`src/rtl/vx_tcu_drl_acc_pkg.sv`:
```
// Shared constants and helpers for the TCU accumulate (adder-tree) stage.
package vx_tcu_drl_acc_pkg;

  localparam int unsigned TCU_TAG_W = 32;

  // Number of lanes left after k pairwise-reduction levels: ceil(n / 2^k).
  function automatic int unsigned tcu_acc_lanes(input int unsigned n, input int unsigned k);
    return (n + (32'd1 << k) - 32'd1) >> k;
  endfunction

endpackage

```
`src/rtl/vx_tcu_drl_acc_level.sv`:
```
// One adder-tree level: sums lanes in pairs (2j, 2j+1), odd leftover lane passes through.
module vx_tcu_drl_acc_level
  import vx_tcu_drl_acc_pkg::*;
#(
  parameter int unsigned LANES_IN = 5,
  parameter int unsigned W        = 27,
  localparam int unsigned LANES_OUT = tcu_acc_lanes(LANES_IN, 1)
) (
  input  logic [LANES_IN*W-1:0]      lanes_i,
  output logic [LANES_OUT*(W+1)-1:0] lanes_o
);

  always_comb begin
    lanes_o = '0;
    for (int unsigned j = 0; j < LANES_IN / 2; j++) begin
      lanes_o[j*(W+1) +: W+1] =
          {lanes_i[(2*j)*W+W-1],   lanes_i[(2*j)*W +: W]} +
          {lanes_i[(2*j+1)*W+W-1], lanes_i[(2*j+1)*W +: W]};
    end
    // Leftover lane is sign-extended so every output lane has the same width.
    if (LANES_IN % 2 == 1) begin
      lanes_o[(LANES_OUT-1)*(W+1) +: W+1] =
          {lanes_i[LANES_IN*W-1], lanes_i[(LANES_IN-1)*W +: W]};
    end
  end

endmodule

```
`src/rtl/vx_tcu_drl_acc.sv`:
```
// Elastic pipelined adder tree: sums N aligned signed significands, ORs sticky, carries tags.
module vx_tcu_drl_acc
  import vx_tcu_drl_acc_pkg::*;
#(
  parameter string       INSTANCE_ID = "",
  parameter int unsigned N           = 5,
  parameter int unsigned WI          = 27,
  localparam int unsigned LEVELS     = $clog2(N),
  localparam int unsigned WS         = WI + $clog2(N)
) (
  input  logic                 clk,
  input  logic                 reset_n,
  input  logic                 valid_in,
  output logic                 ready_in,
  input  logic [TCU_TAG_W-1:0] req_id,
  input  logic                 is_int,
  input  logic [N*WI-1:0]      sigs_in,
  input  logic [N-1:0]         sticky_in,
  output logic                 valid_out,
  input  logic                 ready_out,
  output logic [WS-1:0]        sum_out,
  output logic                 sticky_out,
  output logic                 is_int_out,
  output logic [TCU_TAG_W-1:0] req_id_out
);

  logic [LEVELS-1:0]    valid_q, valid_d;
  logic [LEVELS-1:0]    en, prev_valid, load;
  logic [LEVELS-1:0]    sticky_q, sticky_d;
  logic [LEVELS-1:0]    is_int_q, is_int_d;
  logic [TCU_TAG_W-1:0] req_q [LEVELS];
  logic [TCU_TAG_W-1:0] req_d [LEVELS];

  // Level k may load unless it and every level downstream are full and the sink is stalled.
  always_comb begin
    en = '0;
    for (int unsigned k = 0; k < LEVELS; k++) begin
      en[k] = ready_out;
      for (int unsigned j = k; j < LEVELS; j++) begin
        if (!valid_q[j]) en[k] = 1'b1;
      end
    end
  end

  always_comb begin
    prev_valid    = '0;
    prev_valid[0] = valid_in;
    for (int unsigned k = 1; k < LEVELS; k++) begin
      prev_valid[k] = valid_q[k-1];
    end
  end

  assign load = en & prev_valid;

  always_comb begin
    valid_d  = valid_q;
    sticky_d = sticky_q;
    is_int_d = is_int_q;
    req_d    = req_q;
    for (int unsigned k = 0; k < LEVELS; k++) begin
      if (en[k]) valid_d[k] = prev_valid[k];
    end
    if (load[0]) begin
      sticky_d[0] = |sticky_in;
      is_int_d[0] = is_int;
      req_d[0]    = req_id;
    end
    for (int unsigned k = 1; k < LEVELS; k++) begin
      if (load[k]) begin
        sticky_d[k] = sticky_q[k-1];
        is_int_d[k] = is_int_q[k-1];
        req_d[k]    = req_q[k-1];
      end
    end
  end

  always_ff @(posedge clk or negedge reset_n) begin
    if (!reset_n) begin
      valid_q  <= '0;
      sticky_q <= '0;
      is_int_q <= '0;
      for (int unsigned k = 0; k < LEVELS; k++) begin
        req_q[k] <= '0;
      end
    end else begin
      valid_q  <= valid_d;
      sticky_q <= sticky_d;
      is_int_q <= is_int_d;
      for (int unsigned k = 0; k < LEVELS; k++) begin
        req_q[k] <= req_d[k];
      end
    end
  end

  for (genvar k = 0; k < LEVELS; k++) begin : g_lvl
    localparam int unsigned LIn  = tcu_acc_lanes(N, k);
    localparam int unsigned LOut = tcu_acc_lanes(N, k + 1);
    localparam int unsigned WIn  = WI + k;

    logic [LIn*WIn-1:0]      lanes_in;
    logic [LOut*(WIn+1)-1:0] lanes_sum, data_d, data_q;

    if (k == 0) begin : g_src_in
      assign lanes_in = sigs_in;
    end else begin : g_src_prev
      assign lanes_in = g_lvl[k-1].data_q;
    end

    vx_tcu_drl_acc_level #(
      .LANES_IN(LIn),
      .W       (WIn)
    ) u_level (
      .lanes_i(lanes_in),
      .lanes_o(lanes_sum)
    );

    // Invalid beats never disturb the data registers.
    assign data_d = load[k] ? lanes_sum : data_q;

    always_ff @(posedge clk or negedge reset_n) begin
      if (!reset_n) begin
        data_q <= '0;
      end else begin
        data_q <= data_d;
      end
    end
  end

  assign ready_in   = en[0];
  assign valid_out  = valid_q[LEVELS-1];
  assign sum_out    = g_lvl[LEVELS-1].data_q;
  assign sticky_out = sticky_q[LEVELS-1];
  assign is_int_out = is_int_q[LEVELS-1];
  assign req_id_out = req_q[LEVELS-1];

endmodule

```
`config.mk`:
```
export PLATFORM = ihp-sg13g2
export DESIGN_NAME = vx_tcu_drl_acc
export DESIGN_NICKNAME = d
export VERILOG_FILES = /design/src/rtl/vx_tcu_drl_acc_pkg.sv /design/src/rtl/vx_tcu_drl_acc_level.sv /design/src/rtl/vx_tcu_drl_acc.sv
export SDC_FILE = /design/constraint.sdc
export NUM_CORES = 1
export LEC_CHECK = 0
export BUFFER_PORTS_ARGS = -buffer_cell sg13g2_buf_2
export CORE_MARGIN = 20
export CORE_UTILIZATION = 30
export DETAILED_ROUTE_END_ITERATION = 6
export GPL_ROUTABILITY_DRIVEN = 0
export PLACE_DENSITY_LB_ADDON = 0.05
export SLEW_MARGIN = 5
export SYNTH_ARGS = -nofsm -noshare
export SYNTH_HDL_FRONTEND = slang
export SYNTH_HIERARCHICAL = 1
export SYNTH_SLANG_ARGS = --single-unit
```
`constraint.sdc`:
```
create_clock -name clk -period 2.2 [get_ports clk]
set_input_delay 0.44 -clock clk [delete_from_list [all_inputs] [get_ports clk]]
set_output_delay 0.44 -clock clk [all_outputs]
set_load 0.02 [all_outputs]
```
==> impl_results.md, run 1 <==
- Crit path launch type: input port
- Fmax: 0.486 GHz
- Synth unique cells: 38
- Worst-Skew Late Latency: 270 ps
- Leak Pwr: 4120 nW
- Max-slew violations: 0
- Worst-case reg-to-reg path depth: 12
- Maximum level of the CTS H-tree: 3
- GR Util All Layers: 0.0613
- Flop-to-flop setup slack: 160 ps
- CP Max Fanout: 3
- Hold Buf Count CTS: 0
- Final period util: 0.935
- Largest net degree at the start of global routing: 9
- Nets: 2175
- # DRC: 0
- Cell Rows: 82
- DRT Pass-1 Iters: 4
- Initial Utilization: 0.304
- Max-fanout violation count: 0
- Nature of the critical path endpoint: flip-flop
- Tmin final: 2060 ps
- Final setup viols: 0
- CTS tree: done
- Worst path required time: 2360 ps
- Mapped cell area: 29500 sq um
- Worst ir drop on vdd: 8030 uV
- WP data arrival: 2210 ps
- CTS buffer count: 44
- Syn Area/Cell: 18.3 sq um
- RSZ-0062 raised after global routing: true
- Routed Antenna Nets: 0
- R2r endpoint: sum_out[22]
- Reg clk slew, reported paths: 30 ps
- Hpwl dp: 48.0 mm
- Critical Path Sink: g_lvl[0].data_q[26]
- CTS sink cnt: 277
- Die ar.: 125000 sq um
- RR Startpoint: g_lvl[1].data_q[9]
- Fin Hold WS: 292 ps
- Core area: 97000 sq um
- Post-synthesis sequential area ratio: 0.460
- Post-Syn Nets: 1785
- Register bit count reported by yosys: 277
- Clk_skew: 6.74 ps
- Power per Cell Area: 602 nW/um^2
- DIE WIDTH: 354 microns
- Tap cells: 0
- Initial antenna violation count: 0
- DR vias/cell: 5.92
- WL/cell: 29.7 microns
- Worst slew pin tran: 297 ps
- Commonest non-fill, non-tap cells in the layout: 275 x mux2_1, 275 x dfrbpq_1, 259 x buf_2, 222 x buf_1, 151 x xnor2_1
- Fin. Hold Viols: 0
- Fraction of layout cells with a size suffix above 1: 0.170
- Total wire length: 59.5 mm
- Worst setup path start: sigs_in[27]
- Vias in the first global route: 12964
- # diodes: 0
- # port buffers: 242
- Outcome: finished clean
- Hold WC Path Type: flip-flop to flip-flop
- Fill cell count: 6200
- Critical path type: input port to flip-flop
- Synth-to-Final Area Change: 16.8%
- Relative slew slack: 0.881
- Initial drt markers: 376
- Ys Warns: 6
- I/O Pins: 243
- Die Y: 354 microns
- First-pass GRT wire length: 90.3 mm
- Cells after Synth: 1608
- Synth Flop Type: dfrbpq_1
- Via count: 11844
- Clock root cell: buf_16
- Clock Path Buffers: 3
- GRT overflow: 0
- Setup TNS: 0 ps
- # Max-Cap Violations: 0
==> sequential cells by signal, indices dropped and copies added (netlist names) <==
name / cells
sticky_q: 3
g_lvl.data_q: 142
sum_out: 30
req_q: 64
is_int_q: 3
valid_q: 3
req_id_out: 32
==> cell usage after synthesis, drive strengths merged, types with 35 or more instances <==
cell type,count,share of area
xor2,63,0.031
nand3,43,0.013
mux2,275,0.17
a21o,39,0.017
a21oi,69,0.022
and2,35,0.011
nor2,87,0.022
or2,40,0.012
o21ai,100,0.031
xnor2,151,0.074
inv,46,0.0085
buf,144,0.049
nand2,84,0.021
dfrbpq,277,0.46
==> critical path, cell delays in order <==
cell,delay [ps]
buf_2,60
a22oi_1,90
or3_2,200
a21oi_1,100
a221oi_1,60
o21ai_1,170
buf_8,130
a21o_1,80
a22oi_1,80
nor4_1,200
buf_2,160
a21o_1,130
nand3_1,80
nand2_1,50
xnor2_1,90
mux2_1,100
==> power breakdown <==
group,internal (mW),total [mW],switching [mW]
logic,3.11,6.04,2.93
registers,8.92,9.81,0.892
clock network,3.27,4.86,1.59
total,15.3,20.7,5.41
==> per-layer routing <==
metal   track usage  wire length, microns  up-vias
Metal1            -                     -     6526
Metal2        0.124                 27000     5260
Metal3        0.121                 32100       58
Metal4            0                   379        0
Metal5            0                     0        -
==> worst min path at each step <==
stage               start          to  depth (start not counted)
2_1_floorplan  valid_q[1]  valid_q[2]                          1
3_3_place_gp   valid_q[1]  valid_q[2]                          1
3_5_place_dp   valid_q[1]  valid_q[2]                          1
4_1_cts        valid_q[1]  valid_q[2]                          1
5_1_grt        req_id[18]   req_q[82]                          2
6_report       valid_q[1]  valid_q[2]                          1
==> metrics by stage <==
stage	cells	setup slack [ps]	power [mW]	instance area [sq um]	util
after CTS	1987	26.6	20.9	34300	0.353
after floorplan	1608	64.6	14.1	29500	-
after global placement	1937	-330	15.9	32000	0.330
final	2002	143	20.7	34400	0.355
after detailed placement	1937	-355	16.0	32000	0.330
after global routing	2002	-34.2	21.9	34400	0.355
==> cell families (layout without fill, tap and decap cells) <==
group / count (synthesis) / in the layout / synth area share
and+or+nand+nor: 399 / 399 / 0.119
AOI/OAI and AO/OA: 253 / 253 / 0.0893
muxes: 275 / 275 / 0.169
DFF: 277 / 277 / 0.460
xor gates and xnor gates: 214 / 214 / 0.105
buffers and inverters: 190 / 584 / 0.0572
==> final cells by class <==
type | instances | area, sq um | share of cell area
clock buffer | 50 | 2250 | 0.0652
inverter | 46 | 250 | 0.00727
multi-input combinational | 1141 | 14300 | 0.414
sequential | 277 | 13600 | 0.394
timing repair buffer | 488 | 4090 | 0.119
==> repair_timing <==
item / 4_1_cts / 5_1_grt
setup buffers: 0 / 16
pin swaps: 0 / 23
resized for setup: 1 / 10
endpoints found under the setup margin: 1 / 13
No activity file was read; power rests on OpenSTA's default activity.
==> run 2, diff against run 1 <==
--- a/config.mk
+++ b/config.mk
@@ -6,6 +6,8 @@
 export NUM_CORES = 1
 export LEC_CHECK = 0
 export BUFFER_PORTS_ARGS = -buffer_cell sg13g2_buf_2
+export CELL_PAD_IN_SITES_DETAIL_PLACEMENT = 0
+export CELL_PAD_IN_SITES_GLOBAL_PLACEMENT = 2
 export CORE_MARGIN = 20
 export CORE_UTILIZATION = 30
 export DETAILED_ROUTE_END_ITERATION = 6
==> impl_results.md, run 2 (same netlist as run 1, synthesis figures left out) <==
- Outcome: finished clean (unchanged)
- CP Max Fanout: 4 (was 3)
- Clock Path Buffers: 3 (unchanged)
- Crit path buf inv count: 1 (was 3)
- Hold Buf Count CTS: 0 (unchanged)
- Largest net degree at the start of global routing: 9 (unchanged)
- Clk_skew: 6.84 ps (was 6.74 ps)
- Clock root cell: buf_16 (unchanged)
- HP Start: valid_q[1] (unchanged)
- # diodes: 0 (unchanged)
- Flop-to-flop setup slack: 140 ps (was 160 ps)
- Worst ir drop on vdd: 7430 uV (was 8030 uV)
- Critical path type: flip-flop to flip-flop (was input port to flip-flop)
- RSZ-0062 raised after global routing: true (unchanged)
- CTS tree: done (unchanged)
- Total wire length: 59.4 mm (was 59.5 mm)
- Metal3 usage: 0.120 (was 0.121)
- Max FFs per register: 142 (unchanged)
- Hold WC Path Type: flip-flop to flip-flop (unchanged)
- Util after Layout: 0.357 (was 0.355)
- Post-DP Area: 32200 sq um (was 32000 sq um)
- Crit-path slowest cell: or4_2 (was or3_2)
- Crit path launch type: flip-flop (was input port)
- DIE WIDTH: 354 microns (unchanged)
- Tap cells: 0 (unchanged)
- GR Util All Layers: 0.0617 (was 0.0613)
- Psw: 5.46 mW (was 5.41 mW)
- Synth-to-Final Area Change: 17.4% (was 16.8%)
- CTS buffer count: 44 (unchanged)
- Die ar.: 125000 sq um (unchanged)
- Clock Power Share: 0.235 (about the same)
- Relative slew slack: 0.870 (was 0.881)
- Via count: 11888 (was 11844)
- Die Y: 354 microns (unchanged)
- Vias in the first global route: 13168 (was 12964)
- Grt Metal4 use: 0 (unchanged)
- Max-slew violations: 0 (unchanged)
- Worst slew pin tran: 326 ps (was 297 ps)
- Fmax: 0.486 GHz (about the same)
- Max-fanout violation count: 0 (unchanged)
- RR Startpoint: g_lvl[1].data_q[30] (was g_lvl[1].data_q[9])
- WP data arrival: 2210 ps (about the same)
- Final setup viols: 0 (unchanged)
- Fraction of layout cells with a size suffix above 1: 0.173 (was 0.170)
- # DRC: 0 (unchanged)
- Fin. Hold Viols: 0 (unchanged)
- # port buffers: 242 (unchanged)
- Sw frac: 0.263 (was 0.261)
- Initial antenna violation count: 0 (unchanged)
- GRT busiest layer: Metal2 (unchanged)
- Maximum level of the CTS H-tree: 3 (unchanged)
- Worst setup path start: g_lvl[1].data_q[30] (was sigs_in[27])
- Routed Antenna Nets: 0 (unchanged)
- Int Pwr: 15.3 mW (about the same)
- I/O Pins: 243 (unchanged)
- WL/cell: 29.5 microns (was 29.7 microns)
- Top reg by flops: g_lvl.data_q (unchanged)
- Power per Cell Area: 600 nW/um^2 (was 602 nW/um^2)
- Tmin final: 2060 ps (about the same)
- Final period util: 0.936 (was 0.935)
- Leak Pwr: 4120 nW (about the same)
- Seq pwr share: 0.471 (was 0.474)
- Combinational power share: 0.295 (was 0.292)
- Crit-path max cell delay: 330 ps (was 200 ps)
- Initial Utilization: 0.304 (unchanged)
- Worst-Skew Late Latency: 280 ps (was 270 ps)
- Hpwl dp: 48.1 mm (was 48.0 mm)
- Nature of the critical path endpoint: flip-flop (unchanged)
- Core area: 97000 sq um (unchanged)
- Nets: 2184 (was 2175)
- Cell Rows: 82 (unchanged)
- Post-route cell area: 34600 sq um (was 34400 sq um)
- DR vias/cell: 5.91 (was 5.92)
- Initial drt markers: 345 (was 376)
- Commonest non-fill, non-tap cells in the layout: 275 x mux2_1, 274 x dfrbpq_1, 257 x buf_2, 226 x buf_1, 151 x xnor2_1 (was 275 x mux2_1, 275 x dfrbpq_1, 259 x buf_2, 222 x buf_1, 151 x xnor2_1)
- GRT overflow: 0 (unchanged)
- CP top delay family: simple AND/OR/NAND/NOR gates (was compound AO/OA/AOI/OAI gates)
- Commonest non-fill, non-tap cell in the layout: mux2_1
- Worst path required time: 2350 ps (was 2360 ps)
- # Max-Cap Violations: 0 (unchanged)
- GR Util Metal2: 0.126 (was 0.124)
- CTS sink cnt: 277 (unchanged)
- CP Cell Sequence: a22oi_1 -> o21ai_1 -> a221oi_1 -> buf_2 -> or4_2 -> a21oi_2 -> or4_1 -> a221oi_1 -> nor4_2 -> mux2_1 -> nor2_2 -> mux2_1 (was buf_2 -> a22oi_1 -> or3_2 -> a21oi_1 -> a221oi_1 -> o21ai_1 -> buf_8 -> a21o_1 -> a22oi_1 -> nor4_1 -> buf_2 -> a21o_1 -> nand3_1 -> nand2_1 -> xnor2_1 -> mux2_1)
- DRT Pass-1 Iters: 4 (unchanged)
- Reg clk slew, reported paths: 20 ps (was 30 ps)
- First-pass GRT wire length: 90.8 mm (was 90.3 mm)
## run 2: metal layers
layer | share of wire | routed length, microns | vias to the layer above
Metal2 | 0.46 | 27300 | 5318
Metal4 | 0.0036 | 215 | 0
Metal1 | - | - | 6525
Metal3 | 0.54 | 31900 | 45
Metal5 | 0 | 0 | -
## run 2: final cells by class
cell class,count,area [sq um]
multi-input cells,1141,14300
inverters,46,250
clock buffers,50,2250
flip-flops and latches,277,13600
repair buffers,497,4270
fillers,6147,62400
## run 2: path summary, 6_finish.rpt
kind                       depth (start not counted)             end
max                                               12     sum_out[22]
min in group asynchronous                          1       req_q[37]
max reg2reg                                       12     sum_out[22]
min reg2reg                                        1      valid_q[2]
min                                                1      valid_q[2]
max in group asynchronous                          4  req_id_out[27]
## run 2: power by group through the flow
stage	clock network, mW	registers (mW)	logic (mW)
floorplan	0	9.75	4.38
global placement	0	9.85	6.17
detailed placement	0	9.87	6.18
CTS	4.96	9.83	6.20
global route	5.15	9.98	6.87
finish	4.88	9.78	6.12
## run 2: stage by stage
stage               setup WS, ps  power (mW)  hold WS [ps]  setup TNS [ps]  cells
finish                       141        20.8           298               0   2011
global route               -34.4        22.0           305           -53.0   2011
CTS                         6.19        21.0           296               0   2002
detailed placement          -296        16.1           288           -2510   1952
global placement            -290        16.0           279           -2070   1952
floorplan                   64.6        14.1           273               0   1608
## run 2: worst reg2reg max path, delay by kind of cell (launching register included)
| family | cells | stage delay [ps] |
|---|---|---|
| muxes | 2 | 310 |
| and+or+nand+nor | 4 | 740 |
| DFF | 1 | 200 |
| AOI/OAI and AO/OA | 5 | 570 |
| buffers and inverters | 1 | 120 |
## run 2: what timing repair did
item / CTS / global route
setup buffers: 0 / 11
setup endpoints to repair: 0 / 22
gates resized for setup: 0 / 17
==> run 3, diff against run 2 <==
--- a/config.mk
+++ b/config.mk
@@ -9,7 +9,7 @@
 export CELL_PAD_IN_SITES_DETAIL_PLACEMENT = 0
 export CELL_PAD_IN_SITES_GLOBAL_PLACEMENT = 2
 export CORE_MARGIN = 20
-export CORE_UTILIZATION = 30
+export CORE_UTILIZATION = 36
 export DETAILED_ROUTE_END_ITERATION = 6
 export GPL_ROUTABILITY_DRIVEN = 0
 export PLACE_DENSITY_LB_ADDON = 0.05
==> impl_results.md, run 3 (same netlist as run 1, synthesis figures left out) <==
- Outcome: finished clean (unchanged)
- First-pass GRT wire length: 86.0 mm (was 90.8 mm)
- Tmin final: 2130 ps (was 2060 ps)
- Total placed cells including tap cells: 1936 (was 1952)
- Die Y: 326 microns (was 354 microns)
- # DRC: 0 (unchanged)
- R2r endpoint: sum_out[21] (was sum_out[22])
- Max-slew violations: 0 (unchanged)
- CP Cell Sequence: buf_2 -> nor2_1 -> or4_1 -> a21oi_2 -> buf_8 -> nor2_2 -> o21ai_1 -> a221oi_1 -> buf_2 -> or4_1 -> a22oi_1 -> nor3_2 -> buf_1 -> o21ai_1 -> nand4_1 -> nor4_1 -> mux2_1 (was a22oi_1 -> o21ai_1 -> a221oi_1 -> buf_2 -> or4_2 -> a21oi_2 -> or4_1 -> a221oi_1 -> nor4_2 -> mux2_1 -> nor2_2 -> mux2_1)
- Tap cells: 0 (unchanged)
- Area of the multi-input gates: 14300 sq um (about the same)
- WP data arrival: 2280 ps (was 2210 ps)
- Fraction of layout cells with a size suffix above 1: 0.177 (was 0.173)
- Worst path required time: 2350 ps (about the same)
- Flop-to-flop setup slack: 80 ps (was 140 ps)
- Initial antenna violation count: 0 (unchanged)
- DIE WIDTH: 326 microns (was 354 microns)
- Largest net degree at the start of global routing: 9 (unchanged)
- Final period util: 0.969 (was 0.936)
- Nets: 2170 (was 2184)
- Relative slew slack: 0.860 (was 0.870)
- # Max-Cap Violations: 0 (unchanged)
- Hold Crit Depth: 1 (unchanged)
- Commonest non-fill, non-tap cell in the layout: mux2_1 (unchanged)
- GR Util All Layers: 0.0675 (was 0.0617)
- Worst ir drop on vdd: 8100 uV (was 7430 uV)
- Cell Rows: 75 (was 82)
- Post-DP Area: 32000 sq um (was 32200 sq um)
- I/O Pins: 243 (unchanged)
- Final setup viols: 0 (unchanged)
- Core area: 81000 sq um (was 97000 sq um)
- WHS Endpoint: valid_q[2] (unchanged)
- Top reg by flops: g_lvl.data_q (unchanged)
- Hold WC Path Type: flip-flop to flip-flop (unchanged)
- Critical path type: input port to flip-flop (was flip-flop to flip-flop)
- Worst setup path start: sigs_in[55] (was g_lvl[1].data_q[30])
- Final std cells w/o fill: 1997 (was 2011)
- Clock Path Buffers: 3 (unchanged)
- Worst-Skew Late Latency: 270 ps (was 280 ps)
- Max FFs per register: 142 (unchanged)
- Initial Utilization: 0.364 (was 0.304)
- # port buffers: 242 (unchanged)
- CTS buffer count: 44 (unchanged)
- DR vias/cell: 5.91 (about the same)
- DRT Pass-1 Iters: 4 (unchanged)
- RSZ-0062 raised after global routing: true (unchanged)
- Hpwl dp: 45.2 mm (was 48.1 mm)
- Initial drt markers: 332 (was 345)
- HP Start: valid_q[1] (unchanged)
- Crit-path max cell delay: 230 ps (was 330 ps)
- Commonest non-fill, non-tap cells in the layout: 275 x mux2_1, 274 x dfrbpq_1, 266 x buf_2, 208 x buf_1, 151 x xnor2_1 (was 275 x mux2_1, 274 x dfrbpq_1, 257 x buf_2, 226 x buf_1, 151 x xnor2_1)
- Fin. Hold Viols: 0 (unchanged)
- Crit path launch type: input port (was flip-flop)
- Routed Antenna Nets: 0 (unchanged)
- Fin Hold WS: 300 ps (was 298 ps)
- Register area: 13600 sq um (unchanged)
- Post-route cell area: 34500 sq um (was 34600 sq um)
- Util after Layout: 0.426 (was 0.357)
- Maximum level of the CTS H-tree: 3 (unchanged)
- CTS tree: done (unchanged)
- Die ar.: 106000 sq um (was 125000 sq um)
- Via count: 11807 (was 11888)
- Clk_skew: 6.08 ps (was 6.84 ps)
- Max-fanout violation count: 0 (unchanged)
- Clock root cell: buf_16 (unchanged)
- Worst-case reg-to-reg path depth: 12 (unchanged)
- Setup TNS: 0 ps (unchanged)
- CTS sink cnt: 277 (unchanged)
- Worst slew pin tran: 351 ps (was 326 ps)
- Fmax: 0.469 GHz (was 0.486 GHz)
- # diodes: 0 (unchanged)
- Vias in the first global route: 12785 (was 13168)
- Power per Cell Area: 598 nW/um^2 (was 600 nW/um^2)
- WL/cell: 28.0 microns (was 29.5 microns)
- Hold Buf Count CTS: 0 (unchanged)
- Nature of the critical path endpoint: flip-flop (unchanged)
- Total wire length: 55.9 mm (was 59.4 mm)
- Leak Pwr: 3140 nW (was 4120 nW)
- Fill cell count: 4888 (was 6147)
- RR Startpoint: g_lvl[1].data_q[29] (was g_lvl[1].data_q[30])
- Synth-to-Final Area Change: 16.9% (was 17.4%)
- GRT overflow: 0 (unchanged)
- Crit-path slowest cell: or4_1 (was or4_2)
- CP Max Fanout: 5 (was 4)
- Reg clk slew, reported paths: 20 ps (about the same)
==> run 3: critical path: cells and delay by family <==
family / cells / cell delay (ps)
and+or+nand+nor: 7 / 890
AOI/OAI and AO/OA: 5 / 450
buffers and inverters: 4 / 370
muxes: 1 / 120
==> run 3: worst max-delay path by stage <==
stage	slack [ps]	endpoint
2_1_floorplan	60	g_lvl[0].data_q[54]
3_3_place_gp	-270	g_lvl[0].data_q[54]
3_5_place_dp	-280	g_lvl[0].data_q[54]
4_1_cts	20	g_lvl[0].data_q[54]
5_1_grt	-50	g_lvl[0].data_q[54]
6_report	70	g_lvl[0].data_q[54]
==> run 3: report_power, final <==
| part | switching [mW] | total, mW | internal [mW] |
|---|---|---|---|
| sequential | 0.907 | 9.83 | 8.92 |
| combinational | 2.84 | 5.92 | 3.08 |
| clock | 1.57 | 4.85 | 3.27 |
| total | 5.32 | 20.6 | 15.3 |
==> run 3: cell type report <==
cell class	instances	area share
clock buffers	50	0.0652
repair buffers	483	0.119
multi-input cells	1141	0.415
flip-flops and latches	277	0.394
inverters	46	0.00727
==> run 3: repair_timing <==
action,CTS,global route
setup buffers,0,11
endpoints found under the setup margin,0,12
gates resized for setup,0,17
==> run 3: per-stage QoR <==
stage	worst slack (ps)	total power [mW]
floorplan	64.6	14.1
global placement	-267	15.8
detailed placement	-276	15.9
CTS	21.9	20.8
global route	-47.0	21.7
finish	67.9	20.6
==> run 3: layer usage <==
| metal | global-route usage | routed length [microns] | vias up |
|---|---|---|---|
| Metal1 | - | - | 6513 |
| Metal2 | 0.148 | 27600 | 5230 |
| Metal3 | 0.124 | 28100 | 64 |
| Metal4 | 0 | 240 | 0 |
| Metal5 | 0 | 0 | - |
